## src/rtl/l1_i_cache_controller.sv

```systemverilog
// ---------------------------------------------------------------------------------------------
// l1_i_cache_controller
//
// Control FSM for a 2-way L1 instruction cache. Latches a core fetch request, resolves hit/miss
// from the tag array's combinational result, picks a victim way on a miss (invalid way first,
// otherwise the per-set 1-bit LRU way), requests the 64B line from L2 and writes it back into
// the data/tag arrays before re-comparing.
//
// Ports
//   clk            clock, all logic on posedge
//   nrst           synchronous active-low reset
//   read_C_L1      core fetch request, sampled only while idle
//   address        fetch address, sampled with read_C_L1
//   ready_L1_C     one-cycle pulse: data array read data is valid
//   index_C_L1     latched set index to tag/data arrays
//   offset         latched byte offset to data array
//   tag_C_L1       latched tag to tag array (compare/write)
//   hit            tag-array hit for the latched index/tag
//   hit_way        way that hit (valid only with hit)
//   valid_way      valid bits {way1, way0} at the latched index
//   read_L1_L2     line request to L2, held until ready_L2_L1
//   address_L1_L2  line-aligned request address {tag, index, 6'd0}
//   ready_L2_L1    L2 line valid this cycle
//   refill         data-array write enable
//   way            refill way, or hit way for a read
//   update_tag     tag-array write enable, same cycle as refill
//   cnt_hit        saturating count of compare hits
//   cnt_miss       saturating count of compare misses
// ---------------------------------------------------------------------------------------------
module l1_i_cache_controller #(
    parameter int unsigned TNUM = 21,
    parameter int unsigned INUM = 26 - TNUM,
    parameter int unsigned CNTW = 16
) (
    input  logic            clk,
    input  logic            nrst,
    input  logic            read_C_L1,
    input  logic [31:0]     address,
    output logic            ready_L1_C,
    output logic [INUM-1:0] index_C_L1,
    output logic [5:0]      offset,
    output logic [TNUM-1:0] tag_C_L1,
    input  logic            hit,
    input  logic            hit_way,
    input  logic [1:0]      valid_way,
    output logic            read_L1_L2,
    output logic [31:0]     address_L1_L2,
    input  logic            ready_L2_L1,
    output logic            refill,
    output logic            way,
    output logic            update_tag,
    output logic [CNTW-1:0] cnt_hit,
    output logic [CNTW-1:0] cnt_miss
);

    localparam int unsigned Sets = 2 ** INUM;

    typedef enum logic [1:0] {
        StIdle,
        StCompare,
        StMiss,
        StRefill
    } state_e;

    state_e            state_q;
    logic [TNUM-1:0]   tag_q;
    logic [INUM-1:0]   index_q;
    logic [5:0]        offset_q;
    logic [Sets-1:0]   lru_q;       // per set: the way to evict next when both are valid
    logic              victim_q;
    logic              read_l2_q;
    logic              refill_q;
    logic [CNTW-1:0]   cnt_hit_q;
    logic [CNTW-1:0]   cnt_miss_q;
    logic              victim;
    logic              cmp_hit;

    // Invalid way first, then the LRU way of the set.
    always_comb begin
        if (!valid_way[0]) begin
            victim = 1'b0;
        end else if (!valid_way[1]) begin
            victim = 1'b1;
        end else begin
            victim = lru_q[index_q];
        end
    end

    always_ff @(posedge clk) begin
        if (!nrst) begin
            state_q    <= StIdle;
            tag_q      <= '0;
            index_q    <= '0;
            offset_q   <= '0;
            lru_q      <= '0;
            victim_q   <= 1'b0;
            read_l2_q  <= 1'b0;
            refill_q   <= 1'b0;
            cnt_hit_q  <= '0;
            cnt_miss_q <= '0;
        end else begin
            unique case (state_q)
                StIdle: begin
                    if (read_C_L1) begin
                        tag_q    <= address[31 -: TNUM];
                        index_q  <= address[6 +: INUM];
                        offset_q <= address[5:0];
                        state_q  <= StCompare;
                    end
                end
                StCompare: begin
                    if (hit) begin
                        lru_q[index_q] <= ~hit_way;
                        if (cnt_hit_q != '1) begin
                            cnt_hit_q <= cnt_hit_q + CNTW'(1);
                        end
                        state_q <= StIdle;
                    end else begin
                        victim_q  <= victim;
                        read_l2_q <= 1'b1;
                        if (cnt_miss_q != '1) begin
                            cnt_miss_q <= cnt_miss_q + CNTW'(1);
                        end
                        state_q <= StMiss;
                    end
                end
                StMiss: begin
                    if (ready_L2_L1) begin
                        read_l2_q <= 1'b0;
                        refill_q  <= 1'b1;
                        state_q   <= StRefill;
                    end
                end
                StRefill: begin
                    refill_q        <= 1'b0;
                    lru_q[index_q]  <= ~victim_q;
                    // Re-compare; the freshly written line must hit.
                    state_q         <= StCompare;
                end
                default: begin
                    state_q <= StIdle;
                end
            endcase
        end
    end

    // The tag array answers within the compare cycle, so the hit path decodes it directly.
    assign cmp_hit       = (state_q == StCompare) && hit;
    assign ready_L1_C    = cmp_hit;
    assign way           = cmp_hit ? hit_way : (refill_q ? victim_q : 1'b0);
    assign index_C_L1    = index_q;
    assign offset        = offset_q;
    assign tag_C_L1      = tag_q;
    assign read_L1_L2    = read_l2_q;
    assign address_L1_L2 = read_l2_q ? {tag_q, index_q, 6'd0} : 32'd0;
    assign refill        = refill_q;
    assign update_tag    = refill_q;
    assign cnt_hit       = cnt_hit_q;
    assign cnt_miss      = cnt_miss_q;

endmodule
```

## config.mk

```make
export PLATFORM = asap7
export DESIGN_NAME = l1_i_cache_controller
export DESIGN_NICKNAME = d
export VERILOG_FILES = /design/src/rtl/l1_i_cache_controller.sv
export SDC_FILE = /design/constraint.sdc
export NUM_CORES = 1
export LEC_CHECK = 0
export BUFFER_PORTS_ARGS = -buffer_cell BUFx2_ASAP7_75t_R
export CORE_MARGIN = 2.5
export CORE_UTILIZATION = 59
export CORNER = BC
export CTS_CLUSTER_SIZE = 8
export DETAILED_ROUTE_END_ITERATION = 7
export PLACE_DENSITY = 0.87
export SETUP_SLACK_MARGIN = 15.0
export SYNTH_ARGS = -nofsm -noshare
export SYNTH_HDL_FRONTEND = slang
export SYNTH_SLANG_ARGS = --single-unit
```

## constraint.sdc

```tcl
# times in ps, capacitances in fF
create_clock -name clk -period 400 [get_ports clk]
set_input_delay 60 -clock clk [delete_from_list [all_inputs] [get_ports clk]]
set_output_delay 60 -clock clk [all_outputs]
set_load 3 [all_outputs]
```

; Yosys cells after proc, flatten, opt, wreduce, memory -nomap -nowiden
; Index checks and enable logic that the tools add are counted.
[totals]
ff_bits = 101
output_inout_bits = 101
input_bits = 40
[classes]
n_eq_ne = 9
bitwise = 3
mux = 22
add_sub_neg = 2
order_cmp = 2
reduce_logical = 14
[ops]
columns = operator, count
row1 = 32-bit bitwise mux, 2
row2 = 32-bit two-way mux, 2
row3 = 32-bit one-hot mux with 2 select lines, 1
row4 = 16-bit by 1-bit adder with 16-bit output (second input constant), 2
row5 = 16-bit inequality test (second input constant), 2
row6 = 2-bit AND reduction, 5
row7 = 1-bit two-way mux, 9
row8 = 3-bit AND reduction, 3
row9 = 2-bit inequality test (second input constant), 4
row10 = 2-bit one-hot mux with 4 select lines, 1
row11 = 5-bit by 6-bit < comparator with 1-bit output (second input constant), 1
row12 = 2-bit two-way mux, 3
row13 = 2-bit nonzero test, 3
row14 = 1-bit binary-select mux with 5-bit select, 1
row15 = 1-bit demux with 5-bit select, 1
row16 = 5-bit by 1-bit >= comparator with 1-bit output (second input constant), 1
row17 = 2-bit equality test (second input constant), 2
row18 = 1-bit one-hot mux with 2 select lines, 2
row19 = 1-bit NOT, 3
row20 = 2-bit by 1-bit equality test with 1-bit output (second input constant), 1
row21 = 1-bit logical AND, 2
row22 = 2-bit zero test, 1

; Longest topological paths before layout
[logic_depth]
word_depth = 7
depth_mapped = 8
depth_no_buf = 7

; Worst setup path after synthesis
; OpenSTA, ideal clock, no wires.
[synth_timing]
path_kind = register to register
from = register cnt_hit_q[1] (netlist: cnt_hit[1])
to = register cnt_hit_q[12] (netlist: cnt_hit[12])
path_buffers = 0
required_time_ps = 385.1
period_less_slack_ps = 221.5
t_arrival_ps = 206.6
stages_incl_launch_ff = 7
path_slack_ps = 178.5
setup_time_ps = 14.9
cell_sequence = DFFHQNx1 > OR4x1 > OR4x2 > OR4x1 > OR3x1 > XNOR2x1 > AND2x4
[synth_between]
elab_chain_cells = 2
word_cells_on_any_way = 3
classes_between = 1 x add/sub / 1 x eq/ne / 1 x reduce/logical
[synth_lines]
columns = item, line_no
row1 = start: declaration, 73  ; logic [CNTW-1:0] cnt_hit_q;
row2 = start signal: assignment, 115  ; cnt_hit_q <= cnt_hit_q + CNTW'(1);
row3 = "parallel branches: the longest is 2 deep, another holds 16-bit by 1-bit adder with 16-bit output", n/a
; Parallel ways; which one is timed is not known.
; A chain may end at the register's enable or synchronous reset.

; Final worst setup path
[layout_timing]
from = register state_q[1]
to = output way
[layout_between]
elab_chain_cells = 3
[layout_lines]
columns = item, line_no
row1 = start: declaration, 65  ; state_e state_q;
row2 = start signal: assignment, 91  ; state_q <= StIdle;
row3 = start signal: assignment, 108  ; state_q <= StCompare;
row4 = start signal: assignment, 117  ; state_q <= StIdle;
row5 = 2-bit by 1-bit equality test with 1-bit output, 148  ; assign cmp_hit = (state_q == StCompare) && hit;
row6 = 1-bit logical AND, 148
row7 = 1-bit two-way mux, 150  ; assign way = cmp_hit ? hit_way : (refill_q ? victim_q : 1'b0);
row8 = end: declaration, 50  ; output logic way,
; No other way between the ends.

==> metrics.md <==
| Metric | Value |
|---|---|
| Status | `finished clean` |
| Critical path's slowest cell | `DFFHQNx1` |
| CP Cell Sequence | `INVx1, OR3x1, INVx2, AO21x1, OA21x2, BUFx2` |
| Synthesis-stage register bit count | `101` |
| N_diodes | `0` |
| WHS | `25.6 ps` |
| Overall power | `0.822 mW` |
| Hold Fails Final Rpt | `0` |
| Crit path time final | `about 270 ps` |
| CP Class | `flop to output pin` |
| Post-DR wirelength/cell | `2.15 um` |
| Hold-fix buffers, CTS | `0` |
| CP top delay family | `buffers and inverters` |
| I/O pins | `about 140` |
| Die area | `264 um^2` |
| Clock slew at reported path FFs | `24 ps` |
| Nets | `758` |
| HPWL after detailed placement | `1.32 mm` |
| Slew margin rel. | `between 30% and 40%` |
| Reg2reg path depth | `4` |
| VDD IR max | `5520 uV` |
| Final setup viols | `0` |
| Bufs on Longest Clock Path | `2` |
| Flop2flop setup slack | `140 ps` |
| CTS sink cnt | `101` |
| # H-tree levels | `3` |
| Core Region | `121 um^2` |
| Largest area contributor in the netlist | `DFFHQNx1` |
| Post-DRT Antenna Nets | `0` |
| Mapped Area | `74.6 um^2` |
| CP Buf/Inv Count | `3` |
| Synth warn | `1` |
| Mean area per synthesized cell | `0.121 um^2` |
| Routed wire length | `1.73 mm` |
| Largest net degree at the start of global routing | `66` |
| Die Ht | `16.2 um` |
| CP max stage delay | `approximately 46 ps` |
| CP required | `340 ps` |
| DIE WIDTH | `16.2 um` |
| CTS tree | `built` |
| First-pass GRT wire length | `roughly 2.7 mm` |
| Routed vias/inst | `7.10` |
| Stages on the worst setup path | `6` |
| Setup TNS | `0 ps` |
| Post-CTS sizing | `0` |
| Hold Path Class | `input pin to flop` |
| End of the worst register-to-register path | `tag_C_L1[15]` |
| Post-Route Utilization | `71.0%` |
| First DRT Iteration DRCs | `between 150 and 200` |
| 1st-pass router iterations | `4` |
| IO Port Bufs | `134` |
| Slew Viols, Final | `0` |
| Max Cap Viol | `0` |
| Clock latency on the worst-skew pair | `52 ps` |
| Area Overhead vs Synth | `15.0%` |
| Max Clock Freq | `3.66 GHz` |
| Synth unique cells | `29` |
| Routed via count | `5,703` |
| Share of layout cells above drive strength 1 | `34.3%` |
| Seq/Total Area, Yosys | `39.5%` |
| Arrival time at the worst endpoint | `213 ps` |
| Mapped Cells | `614` |
| R2R Path Start | `state_q[0]` |
| Worst setup EP type | `output pin` |
| Setup bufs post-CTS | `0` |
| All-Layer GR Usage | `roughly 7.8%` |
| RSZ-0062 raised after global routing | `no` |
| Gpl congestion | `0.597` |
| Total congestion overflow | `0` |
| Worst Setup EP | `way` |
| Initial Utilization | `61.8%` |
| Root buf cell | `BUFx4` |
| Critical path startpoint category | `flop` |
| Top-area cell type share of the netlist area | `39.5%` |
| Standard-cell rows | `40` |
| Leakage | `52.8 nW` |
| Number of global-route vias before repair | `5,354` |
| Start point of the critical path | `state_q[1]` |
| DRC Markers | `0` |
| Setup Skew | `just over 5 ps` |
| Max FO, Critical Path | `7` |
| Largest cells by area after synthesis | `DFFHQNx1, NAND2x1, OA211x2` |
| Final worst path period share | `68.2%` |
| Worst slew pin tran | `218 ps` |
| CTS Buf Count | `9` |
| Power per cell area | `9590 nW/um^2` |
synthesized netlist by cell type:
cell type  instances
AND2x2            14
AND2x4             1
AND3x1            46
AND4x1             4
AND5x1             8
AO21x1             5
AO31x2             1
AO32x1             2
AOI21x1            3
BUFx2             48
BUFx3              3
DFFHQNx1         101
INVx1             79
INVx2              1
NAND2x1           80
NOR2x1            35
NOR3x1             3
OA211x2           47
OA21x2             7
OAI21x1           40
OAI22x1            1
OR2x2             13
OR3x1             47
OR4x1             10
OR4x2              1
OR5x1              5
TIELOx1            1
XNOR2x1            1
XNOR2x2            7
routing by layer:
metal	up-vias	global-route usage, %	wire length [um]
M7	-	0	0
M6	0	0	0
M5	0	2.87	97
M4	78	7.41	332
M3	449	13.9	744
M2	2938	14.4	551
M1	2238	-	-
sequential cells by signal, indices dropped and copies added, names as in the netlist:
signal,cells
state_q,2
lru_q,32
index_C_L1,5
victim_q,1
tag_C_L1,21
read_L1_L2,1
refill,1
cnt_miss,16
cnt_hit,16
offset,6
power breakdown:
group | internal [mW] | total [mW] | leakage [nW] | switching (mW)
clock | 0.129 | 0.263 | 1.84 | 0.133
sequential | 0.397 | 0.416 | 16.5 | 0.0191
combinational | 0.0584 | 0.143 | 34.4 | 0.0849
cell usage in the layout, fill, tap and decap left out:
master	Yosys	routed
INVx2	1	1
DFFHQNx1	101	101
OR3x1	47	46
BUFx24	0	1
BUFx4	0	9
OR4x1	10	10
INVx6	0	1
BUFx12	0	2
OAI21x1	40	40
AND3x1	46	46
AND4x1	4	4
INVx1	79	79
AND2x2	14	14
TIELOx1	1	6
INVx3	0	2
XNOR2x1	1	1
OR5x1	5	5
NAND2x1	80	80
OA211x2	47	47
OR2x2	13	13
BUFx3	3	5
XNOR2x2	7	7
OR4x2	1	1
OAI22x1	1	1
OR3x2	0	1
OA21x2	7	7
AO32x1	2	2
AO21x1	5	5
BUFx2	48	135
NOR3x1	3	3
AOI21x1	3	3
NOR2x1	35	35
AND2x4	1	1
AO31x2	1	1
AND5x1	8	8
area by class of cell:
type                       instances  area (um^2)
fill                             573         35.0
timing repair buffer             139         10.2
sequential                       101         29.5
tap                               80         2.33
clock buffer                      13         1.90
clock inverter                     3        0.262
tie                                6        0.262
multi-input combinational        381         37.8
inverter                          80         3.51
worst reg2reg max path, stage delays in order (launching register included):
cell and delay, ps:
DFFHQNx1 61, INVx1 24, OR3x2 87, NAND2x1 54
OA211x2 24
kinds of logic after synthesis:
| family | Yosys count | share of synthesized area [%] |
|---|---|---|
| other | 1 | 0.0587 |
| XOR/XNOR | 8 | 1.74 |
| AND/OR/NAND/NOR | 267 | 32.5 |
| AO/OA/AOI/OAI | 106 | 16.4 |
| flip-flops | 101 | 39.5 |
| buffers and inverters | 131 | 9.76 |
worst min path at each step:
stage	cells past startpoint	slack, ps	start	to
global route	3	22	ready_L2_L1	state_q[0]
detailed placement	1	42	cnt_miss[9]	cnt_miss[9]
finish	3	26	ready_L2_L1	state_q[0]
CTS	3	24	ready_L2_L1	state_q[0]
floorplan	1	40	cnt_miss[9]	cnt_miss[9]
global placement	1	42	cnt_miss[9]	cnt_miss[9]
per-stage QoR:
step	cell area, um^2	worst slack, ps	std cells
2_1_floorplan	74.8	179	619
3_3_place_gp	83.6	157	787
4_1_cts	85.7	130	803
5_1_grt	85.7	121	803
3_5_place_dp	83.6	151	787
6_report	85.7	127	803
Note: power is estimated with default switching activity, not from simulation.
